This design was run with modified .lib files in place of the original ASAP7 PDK's. Gate delays, capacitances and power were changed (see the excerpt below), so these are not the results of the original ASAP7. The PDK's .lef, .gds and wire RC files are unchanged.

**config.mk**
```make
export PLATFORM = asap7
export DESIGN_NAME = elm_layer_ctrl
export DESIGN_NICKNAME = d
export VERILOG_FILES = /design/src/rtl/elm_layer_ctrl.sv
export SDC_FILE = /design/constraint.sdc
export NUM_CORES = 2
export LEC_CHECK = 0
export ABC_AREA = 1
export BC_NLDM_LIB_FILES = /design/modified/asap7sc7p5t_AO_RVT_FF_nldm_211120.lib /design/modified/asap7sc7p5t_INVBUF_RVT_FF_nldm_220122.lib /design/modified/asap7sc7p5t_OA_RVT_FF_nldm_211120.lib /design/modified/asap7sc7p5t_SIMPLE_RVT_FF_nldm_211120.lib /design/modified/asap7sc7p5t_SEQ_RVT_FF_nldm_220123.lib
export BUFFER_PORTS_ARGS = -buffer_cell BUFx2_ASAP7_75t_R
export CAP_MARGIN = 10
export CORE_UTILIZATION = 43
export CORNER = BC
export CTS_BUF_LIST = BUFx16f_ASAP7_75t_R
export CTS_CLUSTER_DIAMETER = 30
export DETAILED_ROUTE_END_ITERATION = 10
export SYNTH_ARGS = -nofsm -noshare
export SYNTH_HDL_FRONTEND = slang
export SYNTH_SLANG_ARGS = --single-unit
```
**constraint.sdc**
```tcl
# times in ps, capacitances in fF
create_clock -name clk -period 540 [get_ports clk]
set_input_delay 108 -clock clk [delete_from_list [all_inputs] [get_ports clk]]
set_output_delay 108 -clock clk [all_outputs]
set_load 3 [all_outputs]
```
**src/rtl/elm_layer_ctrl.sv**
```systemverilog
// Layer sequencer for an extreme-learning-machine hidden layer.
// Streams NUM_INPUT samples to all neurons and collects one result per neuron.
// It then drains the results in neuron order over a valid/ready handshake.
`ifndef dataWidth
`define dataWidth 16
`endif
`ifndef ROM_bitwidth
`define ROM_bitwidth 16
`endif

module elm_layer_ctrl #(
  parameter int NUM_INPUT  = 128,
  parameter int NUM_NEURON = 64,
  parameter int DW         = `dataWidth,
  parameter int OW         = `ROM_bitwidth,
  parameter int TIMEOUT    = 16,
  localparam int IW        = (NUM_NEURON > 1) ? $clog2(NUM_NEURON) : 1
) (
  input  logic                   clk,
  input  logic                   rst,
  input  logic                   start,
  input  logic [DW-1:0]          in_data,
  input  logic                   in_valid,
  output logic                   in_ready,
  output logic [DW-1:0]          neu_in,
  output logic                   neu_in_valid,
  input  logic [NUM_NEURON-1:0]  neu_outvalid,
  input  logic [NUM_NEURON*OW-1:0] neu_out,
  output logic [OW-1:0]          res_data,
  output logic [IW-1:0]          res_idx,
  output logic                   res_valid,
  input  logic                   res_ready,
  output logic                   busy,
  output logic                   done,
  output logic                   err_timeout
);

  localparam int CW = $clog2(NUM_INPUT + 1);
  localparam int TW = $clog2(TIMEOUT + 1);
  localparam logic [CW-1:0] IN_LAST  = CW'(NUM_INPUT - 1);
  localparam logic [CW-1:0] IN_MAX   = CW'(NUM_INPUT);
  localparam logic [TW-1:0] TO_LAST  = TW'(TIMEOUT - 1);
  localparam logic [TW-1:0] TO_MAX   = TW'(TIMEOUT);
  localparam logic [IW-1:0] IDX_LAST = IW'(NUM_NEURON - 1);

  typedef enum logic [2:0] {
    ST_IDLE  = 3'd0,
    ST_FEED  = 3'd1,
    ST_WAIT  = 3'd2,
    ST_DRAIN = 3'd3,
    ST_DONE  = 3'd4
  } state_t;

  state_t                 state_r, state_nxt_s;
  logic [CW-1:0]          in_cnt_r;
  logic [TW-1:0]          wait_cnt_r;
  logic [IW-1:0]          idx_r;
  logic [NUM_NEURON-1:0]  mask_r;
  logic [OW-1:0]          rbuf_r [NUM_NEURON];
  logic                   err_r;
  logic [DW-1:0]          neu_in_r;
  logic                   neu_in_valid_r;

  logic start_acc_s, accept_s, mask_full_s, capture_en_s, timeout_hit_s, res_fire_s;

  assign start_acc_s   = (state_r == ST_IDLE) && start;
  assign accept_s      = in_valid && in_ready;
  assign mask_full_s   = &mask_r;
  assign capture_en_s  = (state_r == ST_FEED) || (state_r == ST_WAIT);
  // Full mask has priority: a pass that completes never reports a timeout.
  assign timeout_hit_s = (state_r == ST_WAIT) && !mask_full_s && (wait_cnt_r >= TO_LAST);
  assign res_fire_s    = res_valid && res_ready;

  assign neu_in       = neu_in_r;
  assign neu_in_valid = neu_in_valid_r;
  assign err_timeout  = err_r;
  assign res_idx      = idx_r;

  // State register
  always_ff @(posedge clk or negedge rst) begin
    if (!rst) state_r <= ST_IDLE;
    else      state_r <= state_nxt_s;
  end

  // Next-state decode
  always_comb begin
    state_nxt_s = state_r;
    case (state_r)
      ST_IDLE:  if (start_acc_s) state_nxt_s = ST_FEED; else state_nxt_s = ST_IDLE;
      ST_FEED:  if (accept_s && (in_cnt_r == IN_LAST)) state_nxt_s = ST_WAIT;
                else state_nxt_s = ST_FEED;
      ST_WAIT:  if (mask_full_s || timeout_hit_s) state_nxt_s = ST_DRAIN;
                else state_nxt_s = ST_WAIT;
      ST_DRAIN: if (res_fire_s && (idx_r == IDX_LAST)) state_nxt_s = ST_DONE;
                else state_nxt_s = ST_DRAIN;
      ST_DONE:  state_nxt_s = ST_IDLE;
      default:  state_nxt_s = ST_IDLE;
    endcase
  end

  // Output decode from the registered state and result buffers
  always_comb begin
    in_ready  = 1'b0;
    busy      = 1'b1;
    res_valid = 1'b0;
    done      = 1'b0;
    case (state_r)
      ST_IDLE:  busy      = 1'b0;
      ST_FEED:  in_ready  = 1'b1;
      ST_WAIT:  busy      = 1'b1;
      ST_DRAIN: res_valid = 1'b1;
      ST_DONE:  done      = 1'b1;
      default:  busy      = 1'b0;
    endcase
    res_data = rbuf_r[idx_r];
  end

  // Input beat counter and one-cycle-latency broadcast to the neurons
  always_ff @(posedge clk or negedge rst) begin
    if (!rst) begin
      in_cnt_r       <= '0;
      neu_in_r       <= '0;
      neu_in_valid_r <= 1'b0;
    end else begin
      neu_in_valid_r <= accept_s;
      if (accept_s) neu_in_r <= in_data;
      else          neu_in_r <= neu_in_r;
      if (start_acc_s)                           in_cnt_r <= '0;
      else if (accept_s && (in_cnt_r != IN_MAX)) in_cnt_r <= in_cnt_r + CW'(1);
      else                                       in_cnt_r <= in_cnt_r;
    end
  end

  // First-response capture per neuron; later pulses for a captured neuron are dropped
  always_ff @(posedge clk or negedge rst) begin
    if (!rst) begin
      mask_r <= '0;
      for (int k = 0; k < NUM_NEURON; k++) rbuf_r[k] <= '0;
    end else if (start_acc_s) begin
      mask_r <= '0;
      for (int k = 0; k < NUM_NEURON; k++) rbuf_r[k] <= '0;
    end else if (capture_en_s) begin
      for (int k = 0; k < NUM_NEURON; k++) begin
        if (neu_outvalid[k] && !mask_r[k]) begin
          rbuf_r[k] <= neu_out[k*OW +: OW];
          mask_r[k] <= 1'b1;
        end else begin
          rbuf_r[k] <= rbuf_r[k];
          mask_r[k] <= mask_r[k];
        end
      end
    end else begin
      mask_r <= mask_r;
    end
  end

  // WAIT-phase cycle counter and sticky timeout flag
  always_ff @(posedge clk or negedge rst) begin
    if (!rst) begin
      wait_cnt_r <= '0;
      err_r      <= 1'b0;
    end else begin
      if (start_acc_s)                                         wait_cnt_r <= '0;
      else if ((state_r == ST_WAIT) && (wait_cnt_r != TO_MAX)) wait_cnt_r <= wait_cnt_r + TW'(1);
      else                                                     wait_cnt_r <= wait_cnt_r;
      if (start_acc_s)        err_r <= 1'b0;
      else if (timeout_hit_s) err_r <= 1'b1;
      else                    err_r <= err_r;
    end
  end

  // Drain index, advanced on each accepted result and held at the last neuron
  always_ff @(posedge clk or negedge rst) begin
    if (!rst)                                     idx_r <= '0;
    else if (start_acc_s)                         idx_r <= '0;
    else if (res_fire_s && (idx_r != IDX_LAST))   idx_r <= idx_r + IW'(1);
    else                                          idx_r <= idx_r;
  end

endmodule

```
**asap7_excerpts/config.mk**
```make
# Excerpt of asap7/config.mk
# A value set with ?= is a default, which the design's own settings replace.
export DONT_USE_CELLS          = *x1p*_ASAP7* *xp*_ASAP7*
export DONT_USE_CELLS          += SDF* ICG*
export MIN_ROUTING_LAYER       ?= M2
export MIN_CLK_ROUTING_LAYER   ?= M4
export MAX_ROUTING_LAYER       ?= M7
```
**asap7_excerpts/tech.lef**
```lef
# Excerpt of asap7/lef/asap7_tech_1x_201209.lef
LAYER M1
  TYPE ROUTING ;
  DIRECTION VERTICAL ;
  PITCH 0.036 ;
  WIDTH 0.018 ;
END M1
LAYER M2
  TYPE ROUTING ;
  DIRECTION HORIZONTAL ;
  WIDTH 0.018 ;
  PITCH 0.045 0.036 ;
END M2
LAYER M3
  TYPE ROUTING ;
  DIRECTION VERTICAL ;
  PITCH 0.036 ;
  WIDTH 0.018 ;
END M3
LAYER M4
  TYPE ROUTING ;
  DIRECTION HORIZONTAL ;
  PITCH 0.048 ;
  WIDTH 0.024 ;
END M4
LAYER M5
  TYPE ROUTING ;
  DIRECTION VERTICAL ;
  PITCH 0.048 ;
  WIDTH 0.024 ;
END M5
LAYER M6
  TYPE ROUTING ;
  DIRECTION HORIZONTAL ;
  PITCH 0.064 ;
  WIDTH 0.032 ;
END M6
LAYER M7
  TYPE ROUTING ;
  DIRECTION VERTICAL ;
  PITCH 0.064 ;
  WIDTH 0.032 ;
  TYPE ROUTING ;
  DIRECTION VERTICAL ;
END M7
# Excerpt of asap7/lef/asap7sc7p5t_28_R_1x_220121a.lef
SITE asap7sc7p5t
  CLASS CORE ;
  SIZE 0.054 BY 0.270 ;
END asap7sc7p5t
```
**asap7_excerpts/setRC.tcl**
```tcl
# Excerpt of asap7/setRC.tcl
# kohm/um and fF/um, for estimates until the routed wires are extracted.
set_layer_rc -layer M2 -resistance 4.62311E-02 -capacitance 1.84542E-01
set_layer_rc -layer M3 -resistance 3.63251E-02 -capacitance 1.53955E-01
set_layer_rc -layer M4 -resistance 2.03083E-02 -capacitance 1.89434E-01
set_layer_rc -layer M5 -resistance 1.93005E-02 -capacitance 1.71593E-01
set_layer_rc -layer M6 -resistance 1.18619E-02 -capacitance 1.76146E-01
set_layer_rc -layer M7 -resistance 1.25311E-02 -capacitance 1.47030E-01
set_wire_rc -signal -resistance 3.23151E-02 -capacitance 1.73323E-01
set_wire_rc -clock -resistance 5.13971E-02 -capacitance 1.44549E-01
```
**asap7_excerpts/modified/cells.lib**
```liberty
/* modified .lib: these are not the original PDK's values */
/* An excerpt, not the whole library; the values are the modified ones that the flow read. It holds,
   for a selection of cell families, the type with the most instances after synthesis. It also
   covers part of the worst setup path after layout. Delay tables are given for some arcs of that
   path, cut to the rows and columns near its slews and loads. The other tables are samples, cut to
   their first index points. All files have the units and conditions of the first. Everything else
   is left out. */
/* /design/modified/asap7sc7p5t_AO_RVT_FF_nldm_211120.lib (modified) */
library (asap7sc7p5t_AO_RVT_FF_nldm_211120) {
  delay_model : table_lookup;
  capacitive_load_unit (1,ff);
  leakage_power_unit : "1pW";
  time_unit : "1ps";
  voltage_unit : "1V";
  nom_voltage : 0.77;
  lu_table_template (delay_template_7x7_x1) {
    variable_1 : input_net_transition;
    variable_2 : total_output_net_capacitance;
  }
  power_lut_template (power_template_7x7_x1) {
    variable_1 : input_transition_time;
    variable_2 : total_output_net_capacitance;
  }
  cell (AO22x2_ASAP7_75t_R) {
    area : 0.1458;
    leakage_power () {
      value : 176.306;
    }
    pin (Y) {
      direction : output;
      function : "(A1 * A2) + (B1 * B2)";
      max_capacitance : 92.16;
      timing () {
        related_pin : "A1";
        timing_sense : positive_unate;
        timing_type : combinational;
        cell_rise (delay_template_7x7_x1) {
          index_1 ("5, 10");
          index_2 ("1.44, 2.88, 5.76");
          values ( \
            "26.7144, 31.0154, 38.2647", \
            "28.2863, 32.5611, 39.8317" \
          );
        }
      }
      internal_power () {
        related_pin : "B2";
        when : "(!A1 * !A2 * B1)";
        rise_power (power_template_7x7_x1) {
          index_1 ("5, 10, 20");
          index_2 ("1.44, 2.88, 5.76");
          values ( \
            "0.194828, 0.203225, 0.212991", \
            "0.188665, 0.19657, 0.206531", \
            "0.18412, 0.189617, 0.198358" \
          );
        }
      }
    }
    pin (A1) {
      direction : input;
      capacitance : 0.635701;
      rise_capacitance : 0.635701;
      fall_capacitance : 0.635305;
    }
    pin (A2) {
      direction : input;
      capacitance : 0.690912;
      rise_capacitance : 0.682657;
      fall_capacitance : 0.690912;
    }
    pin (B1) {
      direction : input;
      capacitance : 0.676413;
      rise_capacitance : 0.676413;
      fall_capacitance : 0.668039;
    }
    pin (B2) {
      direction : input;
      capacitance : 0.72013;
      rise_capacitance : 0.72013;
      fall_capacitance : 0.72009;
    }
  }
}
/* /design/modified/asap7sc7p5t_INVBUF_RVT_FF_nldm_220122.lib (modified) */
library (asap7sc7p5t_INVBUF_RVT_FF_nldm_211120) {
  lu_table_template (delay_template_7x7_x1) {
    variable_1 : input_net_transition;
    variable_2 : total_output_net_capacitance;
  }
  cell (BUFx3_ASAP7_75t_R) {
    area : 0.08748;
    leakage_power () {
      value : 333.99;
    }
    pin (Y) {
      direction : output;
      function : "A";
      max_capacitance : 92.16;
    }
    pin (A) {
      direction : input;
      capacitance : 0.818345;
      rise_capacitance : 0.818172;
      fall_capacitance : 0.818345;
    }
  }
  cell (BUFx6f_ASAP7_75t_R) {
    area : 0.1458;
    pin (Y) {
      direction : output;
      function : "A";
      max_capacitance : 184.32;
      timing () {
        related_pin : "A";
        timing_sense : positive_unate;
        timing_type : combinational;
        cell_fall (delay_template_7x7_x1) {
          index_1 ("20, 40, 80, 160");
          index_2 ("11.52, 23.04, 46.08");
          values ( \
            "40.1344, 49.4937, 67.3817", \
            "49.0722, 58.6334, 76.5839", \
            "61.7278, 71.6235, 89.64", \
            "79.3392, 89.6549, 107.799" \
          );
        }
      }
    }
    pin (A) {
      direction : input;
      capacitance : 1.57313;
      rise_capacitance : 1.57313;
      fall_capacitance : 1.56895;
    }
  }
  cell (INVx1_ASAP7_75t_R) {
    area : 0.04374;
    leakage_power () {
      value : 91.3254;
    }
    pin (Y) {
      direction : output;
      function : "!A";
      max_capacitance : 46.08;
      timing () {
        related_pin : "A";
        timing_sense : negative_unate;
        timing_type : combinational;
        cell_rise (delay_template_7x7_x1) {
          index_1 ("5, 10");
          index_2 ("0.72, 1.44, 2.88");
          values ( \
            "6.02323, 8.31348, 12.7982", \
            "7.73729, 10.2637, 14.7282" \
          );
        }
      }
    }
    pin (A) {
      direction : input;
      capacitance : 0.786273;
      rise_capacitance : 0.78623;
      fall_capacitance : 0.786273;
    }
  }
}
/* /design/modified/asap7sc7p5t_OA_RVT_FF_nldm_211120.lib (modified) */
library (asap7sc7p5t_OA_RVT_FF_nldm_211120) {
  lu_table_template (delay_template_7x7_x1) {
    variable_1 : input_net_transition;
    variable_2 : total_output_net_capacitance;
  }
  cell (OAI21x1_ASAP7_75t_R) {
    area : 0.11664;
    leakage_power () {
      value : 180.402;
    }
    pin (Y) {
      direction : output;
      function : "(!A1 * !A2) + (!B)";
      max_capacitance : 46.08;
      timing () {
        related_pin : "A1";
        timing_sense : negative_unate;
        timing_type : combinational;
        cell_rise (delay_template_7x7_x1) {
          index_1 ("5, 10, 20");
          index_2 ("0.72, 1.44");
          values ( \
            "15.0957, 18.8893", \
            "18.0764, 21.8105", \
            "23.051, 27.6695" \
          );
        }
      }
    }
    pin (A1) {
      direction : input;
      capacitance : 1.47466;
      rise_capacitance : 1.47466;
      fall_capacitance : 1.45765;
    }
    pin (A2) {
      direction : input;
      capacitance : 1.28391;
      rise_capacitance : 1.28236;
      fall_capacitance : 1.28391;
    }
    pin (B) {
      direction : input;
      capacitance : 1.64088;
      rise_capacitance : 1.64014;
      fall_capacitance : 1.64088;
    }
  }
}
/* /design/modified/asap7sc7p5t_SIMPLE_RVT_FF_nldm_211120.lib (modified) */
library (asap7sc7p5t_SIMPLE_RVT_FF_nldm_250407) {
  lu_table_template (delay_template_7x7) {
    variable_1 : input_net_transition;
    variable_2 : total_output_net_capacitance;
  }
  power_lut_template (power_template_7x7) {
    variable_1 : input_transition_time;
    variable_2 : total_output_net_capacitance;
  }
  cell (AND2x4_ASAP7_75t_R) {
    area : 0.1458;
    cell_leakage_power : 297.936;
    leakage_power () {
      value : 297.936;
    }
    pin (Y) {
      direction : output;
      function : "(A * B)";
      max_capacitance : 184.32;
      timing () {
        related_pin : "A";
        timing_sense : positive_unate;
        timing_type : combinational;
        cell_rise (delay_template_7x7) {
          index_1 ("5, 10, 20");
          index_2 ("2.88, 5.76, 11.52");
          values ( \
            "22.7962, 26.8187, 33.762", \
            "24.3654, 28.3888, 35.3353", \
            "27.105, 31.1521, 38.1486" \
          );
        }
      }
    }
    pin (A) {
      direction : input;
      capacitance : 1.12829;
      rise_capacitance : 1.12829;
      fall_capacitance : 1.10568;
    }
    pin (B) {
      direction : input;
      capacitance : 1.0873;
      rise_capacitance : 1.08537;
      fall_capacitance : 1.0873;
    }
  }
  cell (NAND2x1_ASAP7_75t_R) {
    area : 0.08748;
    cell_leakage_power : 193.51;
    leakage_power () {
      value : 193.51;
    }
    pin (Y) {
      direction : output;
      function : "(!A) + (!B)";
      max_capacitance : 46.08;
      timing () {
        related_pin : "A";
        timing_sense : negative_unate;
        timing_type : combinational;
        cell_rise (delay_template_7x7) {
          index_1 ("80, 160");
          index_2 ("0.72, 1.44");
          values ( \
            "24.211, 28.5339", \
            "34.1602, 39.8974" \
          );
        }
      }
      timing () {
        related_pin : "B";
        timing_sense : negative_unate;
        timing_type : combinational;
        cell_rise (delay_template_7x7) {
          index_1 ("10, 20, 40");
          index_2 ("1.44, 2.88, 5.76");
          values ( \
            "10.6105, 14.8625, 23.1436", \
            "13.7388, 18.4733, 26.7697", \
            "18.1793, 24.3948, 34.1186" \
          );
        }
      }
      internal_power () {
        related_pin : "B";
        rise_power (power_template_7x7) {
          index_1 ("5, 10, 20");
          index_2 ("0.72, 1.44");
          values ( \
            "0.165755, 0.181224", \
            "0.151178, 0.164599", \
            "0.146025, 0.154054" \
          );
        }
      }
    }
    pin (A) {
      direction : input;
      capacitance : 1.26241;
      rise_capacitance : 1.26241;
      fall_capacitance : 1.22301;
    }
    pin (B) {
      direction : input;
      capacitance : 1.26424;
      rise_capacitance : 1.26236;
      fall_capacitance : 1.26424;
    }
  }
  cell (NAND3x1_ASAP7_75t_R) {
    area : 0.16038;
    pin (Y) {
      direction : output;
      function : "(!A) + (!B) + (!C)";
      max_capacitance : 46.08;
      timing () {
        related_pin : "A";
        timing_sense : negative_unate;
        timing_type : combinational;
        cell_fall (delay_template_7x7) {
          index_1 ("10, 20, 40");
          index_2 ("0.72, 1.44, 2.88");
          values ( \
            "6.95597, 8.83953, 11.9732", \
            "8.33852, 10.7858, 14.7659", \
            "9.82675, 13.0671, 18.3288" \
          );
        }
      }
      timing () {
        related_pin : "B";
        timing_sense : negative_unate;
        timing_type : combinational;
        cell_rise (delay_template_7x7) {
          index_1 ("10, 20, 40, 80, 160");
          index_2 ("0.72, 1.44, 2.88");
          values ( \
            "11.6054, 13.7983, 18.0558", \
            "14.9078, 17.3389, 21.6294", \
            "19.8225, 22.9445, 28.3532", \
            "27.1993, 31.2001, 38.3321", \
            "38.652, 43.8569, 52.9869" \
          );
        }
        cell_fall (delay_template_7x7) {
          index_1 ("20, 40, 80");
          index_2 ("2.88, 5.76, 11.52, 23.04");
          values ( \
            "14.7526, 21.1171, 33.2614, 57.4788", \
            "17.6101, 24.9541, 37.8162, 62.0675", \
            "21.0426, 30.3099, 45.3252, 71.2186" \
          );
        }
      }
    }
    pin (A) {
      direction : input;
      capacitance : 1.6622;
      rise_capacitance : 1.65704;
      fall_capacitance : 1.6622;
    }
    pin (B) {
      direction : input;
      capacitance : 1.61689;
      rise_capacitance : 1.61689;
      fall_capacitance : 1.56438;
    }
    pin (C) {
      direction : input;
      capacitance : 1.56009;
      rise_capacitance : 1.56009;
      fall_capacitance : 1.50194;
    }
  }
  cell (NOR2x1_ASAP7_75t_R) {
    area : 0.08748;
    cell_leakage_power : 75.2316;
    leakage_power () {
      value : 75.2316;
    }
    pin (Y) {
      direction : output;
      function : "(!A * !B)";
      max_capacitance : 46.08;
      timing () {
        related_pin : "A";
        timing_sense : negative_unate;
        timing_type : combinational;
        cell_rise (delay_template_7x7) {
          index_1 ("5, 10");
          index_2 ("0.72, 1.44");
          values ( \
            "13.3856, 17.1124", \
            "15.79, 19.6357" \
          );
        }
      }
    }
    pin (A) {
      direction : input;
      capacitance : 1.03497;
      rise_capacitance : 1.00011;
      fall_capacitance : 1.03497;
    }
    pin (B) {
      direction : input;
      capacitance : 1.04898;
      rise_capacitance : 1.04898;
      fall_capacitance : 1.04712;
    }
  }
  cell (OR4x1_ASAP7_75t_R) {
    area : 0.10206;
    cell_leakage_power : 103.801;
    leakage_power () {
      value : 103.801;
    }
    pin (Y) {
      direction : output;
      function : "(A) + (B) + (C) + (D)";
      max_capacitance : 46.08;
      timing () {
        related_pin : "A";
        timing_sense : positive_unate;
        timing_type : combinational;
        cell_rise (delay_template_7x7) {
          index_1 ("5, 10, 20");
          index_2 ("0.72, 1.44, 2.88");
          values ( \
            "12.6871, 15.3066, 20.2193", \
            "14.4998, 17.1225, 22.0496", \
            "16.9987, 19.6736, 24.6427" \
          );
        }
      }
    }
    pin (A) {
      direction : input;
      capacitance : 0.610945;
      rise_capacitance : 0.610945;
      fall_capacitance : 0.609503;
    }
    pin (B) {
      direction : input;
      capacitance : 0.57069;
      rise_capacitance : 0.559994;
      fall_capacitance : 0.57069;
    }
    pin (C) {
      direction : input;
      capacitance : 0.569471;
      rise_capacitance : 0.557689;
      fall_capacitance : 0.569471;
    }
    pin (D) {
      direction : input;
      capacitance : 0.586312;
      rise_capacitance : 0.573503;
      fall_capacitance : 0.586312;
    }
  }
  cell (TIEHIx1_ASAP7_75t_R) {
    area : 0.04374;
    cell_leakage_power : 1.21943;
    leakage_power () {
      value : 1.21943;
    }
    pin (H) {
      direction : output;
      function : "1";
    }
  }
  cell (XNOR2x2_ASAP7_75t_R) {
    area : 0.16038;
    cell_leakage_power : 407.524;
    leakage_power () {
      value : 407.524;
    }
    pin (Y) {
      direction : output;
      function : "(A * B) + (!A * !B)";
      max_capacitance : 92.16;
      timing () {
        related_pin : "A";
        timing_sense : non_unate;
        timing_type : combinational;
        cell_rise (delay_template_7x7) {
          index_1 ("5, 10, 20");
          index_2 ("1.44, 2.88");
          values ( \
            "25.0897, 27.8333", \
            "26.4877, 29.2378", \
            "28.9346, 31.6812" \
          );
        }
      }
    }
    pin (A) {
      direction : input;
      capacitance : 0.865792;
      rise_capacitance : 0.860664;
      fall_capacitance : 0.865792;
    }
    pin (B) {
      direction : input;
      capacitance : 0.811472;
      rise_capacitance : 0.811472;
      fall_capacitance : 0.734574;
    }
  }
}
/* /design/modified/asap7sc7p5t_SEQ_RVT_FF_nldm_220123.lib (modified) */
library (asap7sc7p5t_SEQ_RVT_FF_nldm_220123) {
  lu_table_template (delay_template_7x7) {
    variable_1 : input_net_transition;
    variable_2 : total_output_net_capacitance;
  }
  power_lut_template (passive_power_template_7x1) {
    variable_1 : input_transition_time;
  }
  cell (DFFASRHQNx1_ASAP7_75t_R) {
    area : 0.37908;
    leakage_power () {
      value : 503.371;
    }
    pin (QN) {
      direction : output;
      function : "IQN";
      max_capacitance : 46.08;
      timing () {
        related_pin : "CLK";
        timing_sense : non_unate;
        timing_type : rising_edge;
        cell_fall (delay_template_7x7) {
          index_1 ("10, 20, 40");
          index_2 ("1.44, 2.88");
          values ( \
            "78.9185, 90.7937", \
            "84.1749, 96.0663", \
            "91.9709, 103.845" \
          );
        }
      }
    }
    pin (CLK) {
      direction : input;
      capacitance : 0.442774;
      rise_capacitance : 0.442774;
      fall_capacitance : 0.442603;
      internal_power () {
        when : "(!D * !RESETN * !SETN * !QN)";
        rise_power (passive_power_template_7x1) {
          index_1 ("5, 10");
          values ( \
            "0.25422, 0.250542" \
          );
        }
      }
    }
    pin (D) {
      direction : input;
      capacitance : 0.548618;
      rise_capacitance : 0.548618;
      fall_capacitance : 0.54605;
    }
    pin (RESETN) {
      direction : input;
      capacitance : 0.70656;
      rise_capacitance : 0.70656;
      fall_capacitance : 0.704267;
    }
    pin (SETN) {
      direction : input;
      capacitance : 1.02472;
      rise_capacitance : 1.02266;
      fall_capacitance : 1.02472;
    }
    ff (IQN,IQNN) {
      clear : "!SETN";
      clocked_on : "CLK";
      next_state : "!D";
      preset : "!RESETN";
    }
  }
}
```
(results with the modified .lib)
* Cells and area after synthesis, for the excerpt's cell types *
cells by type
  cell type                      count  area of all instances (µm²)
  NAND2x1                        1,679  146.879
  INVx1                          1,165  50.957
  DFFASRHQNx1                    1,128  427.602
  NAND3x1                        741    118.842
  AO22x2                         600    87.480
  BUFx3                          124    10.848
  BUFx6f                         74     10.789
  OAI21x1                        69     8.048
  NOR2x1                         67     5.861
  AND2x4                         60     8.748
  OR4x1                          6      0.612
  XNOR2x2                        2      0.321
  TIEHIx1                        1      0.044
  types not in the excerpt (21)  763    94.070
  all cells                      6,479  971.101

* Slew, load and delay along the final worst setup path *
Loads are pin plus wire capacitance. Wire resistance can move a delay away from a plain table lookup.

start of the path
  path kind = reg-to-output
  clock arrival at the launching flip-flop = 155.6 ps

arcs
  cell type    timing arc  transitions   wire delay to the input (ps)  slew at the input (ps)  fanout  output load (fF)  arc delay (ps)  arrival at the output (ps)
  DFFASRHQNx1  CLK -> QN   rise -> fall  0.0                           32.9                    2       2.78              100.1           255.8
  BUFx3        A -> Y      fall -> fall  0.2                           50.1                    3       7.42              55.7            311.6
  BUFx6f       A -> Y      fall -> fall  1.5                           33.9                    9       20.59             49.3            362.4
  BUFx6f       A -> Y      fall -> fall  1.3                           47.3                    18      28.80             55.5            419.2
  NAND2x1      A -> Y      fall -> rise  23.2                          93.0                    1       1.29              29.4            471.7
  NAND2x1      A -> Y      rise -> fall  0.0                           30.6                    1       1.72              12.0            483.8
  NAND2x1      B -> Y      fall -> rise  0.2                           15.7                    1       2.21              14.7            498.7
  NAND3x1      A -> Y      rise -> fall  0.3                           29.4                    1       1.76              12.8            511.8
  NAND3x1      B -> Y      fall -> rise  0.2                           19.4                    1       2.13              19.1            531.1
  NAND3x1      B -> Y      rise -> fall  0.3                           41.1                    1       5.93              24.1            555.5
  NAND3x1      B -> Y      fall -> rise  3.7                           50.2                    1       1.41              24.9            584.1
  NAND2x1      A -> Y      rise -> fall  0.1                           40.4                    1       2.91              16.3            600.5
  BUFx2        A -> Y      fall -> fall  1.0                           26.2                    1       3.24              43.0            644.5

at the end point
  arrival time = 645.0 ps
  data required time = 432.0 ps
  slack = -213.0 ps

(results with the modified .lib)
==> results.txt <==
The internal portion of the total power is 9.18 mW. The ratio of cells with drive above 1 in the final layout is 42.5%. The period utilization came out at 139%.

The maximum VDD drop came out at 5.94 mV. The tightest min-delay check is of the primary input to flip-flop type. The number of global-route vias before repair is 70735. The library cell with the largest summed area after synthesis is DFFASRHQNx1_ASAP7_75t_R.

The type of the setup path with the least slack is flip-flop to primary output. The relative area change from synthesis to final layout came out at 35.4%. The leakage power of the design is 1650 nW. The final clock skew is 20.6 ps.

The die width is 49.5 um. The data required time of the worst path is 432 ps. The final design area excluding fillers is 1310 sq um. The count of final hold-check violations came out at 0. The worst path setup slack after routing came out at -213 ps.

Among all stages on the critical path, the largest delay is contributed by DFFASRHQNx1_ASAP7_75t_R. The core region is 2240 sq um. STA classifies the critical path startpoint as a flip-flop. Setup repair after global routing could not meet its margin everywhere. In this design, the stage delay of the slowest critical-path cell is 100 ps.

After synthesis, the cell types taking the most area are DFFASRHQNx1_ASAP7_75t_R 44%, NAND2x1_ASAP7_75t_R 15%, NAND3x1_ASAP7_75t_R 12%. At the end of the flow, the number of nets in the layout was 12300. Global routing finished with a remaining overflow of 0.

The count of buffering cells on the critical path with inverters included is 4. The sequential area share after synthesis came out at 44.0%. The clock power share came out at 12.4%.

The number of clock buffers inserted by TritonCTS came out at 52. Entering global routing, the biggest net connects 75 pins. CTS placed an instance of BUFx16f_ASAP7_75t_R at the clock tree root. The cell area after synthesis came out at 971 sq um. Ranked by instance count, the synthesized netlist is headed by 1679 x NAND2x1_ASAP7_75t_R, 1165 x INVx1_ASAP7_75t_R, 1128 x DFFASRHQNx1_ASAP7_75t_R. The number of filler cells placed in the layout is 11311. The initialized floorplan defines 175 standard-cell rows. In the global route stage, overall resource usage came out at 17.2%. The synthesized netlist devotes 0.0661% of its cell area to XOR and XNOR gates.

The post-synthesis simple-gate area fraction came out at 30.1%. The via-per-instance ratio came out at 7.34. The most used flip-flop cell after synthesis is DFFASRHQNx1_ASAP7_75t_R. The iteration-0 DRC count of the detailed router came out at 1869. The yosys synthesis warning count came out at 1.

The number of remaining DRC errors came out at 3. The count of max-cap constraint violations came out at 0. After legalization and detailed placement, the total HPWL measured 28.6 mm. Of the total power, combinational logic draws 59.2%. The nature of the critical path endpoint is a primary output. The later pin in the worst-skew pair is clocked with a latency of 164 ps.

Timing would allow up to 1330 MHz. The routed design could run at a clock period as short as 753 ps. Across all hold checks on the routed design, the worst slack comes to 10.7 ps.

The signal on the critical path passes through BUFx3 > BUFx6f > BUFx6f > NAND2x1 > NAND2x1 > NAND2x1 > NAND3x1 > NAND3x1 > NAND3x1 > NAND3x1 > NAND2x1 > BUFx2. Counting along the longest clock path gives a buffer depth of 3. Counting flops with an async set or reset pin after synthesis yields a share of 100%. The total negative slack for setup checks came out at -3394 ps. Buffers placed on the I/O ports in this run total 1152. Of the total synthesized cell area, the portion taken by full adders, half adders and majority gates is 0%. The register bit total from synthesis is 1128.

The dominant combinational cell family by area after synthesis is simple AND/OR/NAND/NOR gates. The power spent charging and discharging nets is 9.03 mW. Measured against its own limit, the worst slew margin works out to 15.9%. The number of clock sinks came out at 1128.

The area of placed instances came out at 1100 sq um. The worst-path maximum fanout is 18. The power density normalized to cell area came out at 13900 nW/um^2. The CTS tree is built. The checks that failed: DRC, setup timing. The count of nets left with antenna violations once routing finished came out at 0.

The starting density of the core is 43.3%. The switching fraction of total power is 49.6%. Dividing the detail-routed wire length by the instance count gives 3.19 um. Summing the areas of all compound-gate instances in the mapped netlist gives 15.9% of the synthesized area.

Grouping stages by cell kind, the critical path spends the most delay in buffers and inverters. From bottom edge to top edge, the die measures 49.5 um. The first global-routing pass estimated 49.2 mm of wire. The slew at the pin with the worst max-slew slack is 269 ps. The synthesized netlist contains 34 unique library cells. The H-tree depth came out at 2. For this run, the share of the core covered by cells in the final layout is 58.6%. The flow ran to the end, but the final reports show violations. The total inserted antenna cells is 0. 1153 I/O pins were placed. The top cell type's share of synthesized area came out at 44.0%. The gate count after technology mapping came out at 6479.

The number of slew-limit violations in the final report is 0. The most repeated cell in the gate-level netlist after synthesis is NAND2x1_ASAP7_75t_R. The mean instance size in the synthesized netlist is 0.150 sq um.

Data arrives at the worst endpoint at 645 ps. The total die area came out at 2450 sq um. The pre-antenna-repair detailed-routing pass consisted of 10 iterations. The global placement routability congestion is 0.660.

The clock slew at the register clock pins of the worst setup and hold paths came out at 33 ps. The final route contains 85624 vias. The routed design has 37.2 mm of wire. The final number of setup-violating endpoints came out at 18. The sequential cell fraction of total power is 28.5%.
## power groups by stage
stage | registers (mW) | clock network [mW] | logic (mW)
2_1_floorplan | 5.07 | 0 | 7.80
3_3_place_gp | 5.23 | 0 | 9.18
3_5_place_dp | 5.24 | 0 | 9.22
4_1_cts | 5.17 | 2.25 | 10.4
5_1_grt | 5.25 | 2.33 | 11.1
6_report | 5.19 | 2.25 | 10.8
## layout make-up
class	count	area (sq um)	share of cell area [%]
multi-input cells	3769	448	34.0
flip-flops and latches	1128	428	32.5
repair buffers	3909	302	23.0
inverters	1201	53.8	4.09
tie cells	1128	49.3	3.75
clock buffers	56	18.0	1.37
well taps	438	12.8	0.972
clock inverters	41	2.86	0.217
repair inverters	2	0.233	0.0177
## layer usage
layer | routed length (um) | up-vias | track usage (%) | share of wire (%)
M7 | 0 | - | 0 | 0
M6 | 28 | 0 | 0.0728 | 0.075
M5 | 1470 | 28 | 3.85 | 3.9
M4 | 6880 | 993 | 9.76 | 18
M3 | 15500 | 8355 | 29.3 | 42
M2 | 13400 | 47133 | 42.9 | 36
M1 | - | 29115 | - | -
## sequential cells by signal, summed over array words and instances (netlist names)
register	flops
state_r	3
neu_in	16
err_timeout	1
in_cnt_r	8
mask_r	64
wait_cnt_r	5
res_idx	6
rbuf_r	1024
neu_in_valid	1
## cells by family after synthesis
logic type	Yosys count
AOI/OAI and AO/OA	1127
xor gates and xnor gates	4
buffers and inverters	1581
DFF	1128
other	1
and+or+nand+nor	2638
## worst paths after layout
path                             startpoint          end  slack [ps]  cells past startpoint
hold / removal             neu_outvalid[55]   mask_r[55]          11                      6
hold reg to reg                 in_cnt_r[7]  in_cnt_r[7]          80                      1
max in group asynchronous               rst  rbuf_r[603]         314                      4
min in group asynchronous               rst  rbuf_r[225]          24                      3
setup / recovery                 res_idx[0]  res_data[0]        -213                     12
setup reg to reg                 state_r[0]  rbuf_r[716]           2                      8
## cells in the final DEF, fill, tap and decap left out, drive strengths merged, types with 6 or more instances in the layout
cell type and instances:
NOR2 67, INV 1242, AND2 69, OR3 6
NAND2 1741, OR4 6, AO21 23, DFFASRHQN 1128
AO22 1024, NAND3 741, BUF 3965, OAI21 69
TIEHI 1128, AOI21 7
## worst min-delay path, cell delays in order
cell,delay [ps]
BUFx2_ASAP7_75t_R,21
BUFx2_ASAP7_75t_R,27
NAND2x1_ASAP7_75t_R,8
INVx1_ASAP7_75t_R,10
NAND2x2_ASAP7_75t_R,14
OAI21x1_ASAP7_75t_R,13
## stage by stage
step,setup slack [ps],total power [mW],instances
2_1_floorplan,69.4,12.9,7606
3_3_place_gp,-48.2,14.4,9022
3_5_place_dp,-45.8,14.5,9022
4_1_cts,-215,17.8,10976
5_1_grt,-229,18.7,11672
6_report,-213,18.2,11672
## what timing repair did
item | in CTS | in global routing
setup endpoints to repair | 23 | 187
setup buffers | 14 | 6
pin swaps | 3 | 4
hold buffers | 1831 | 685
gates resized for setup | 111 | 51
endpoints found under the hold margin | 1156 | 371
gates cloned | 12 | 5
Note: power is estimated with default switching activity, not from simulation.
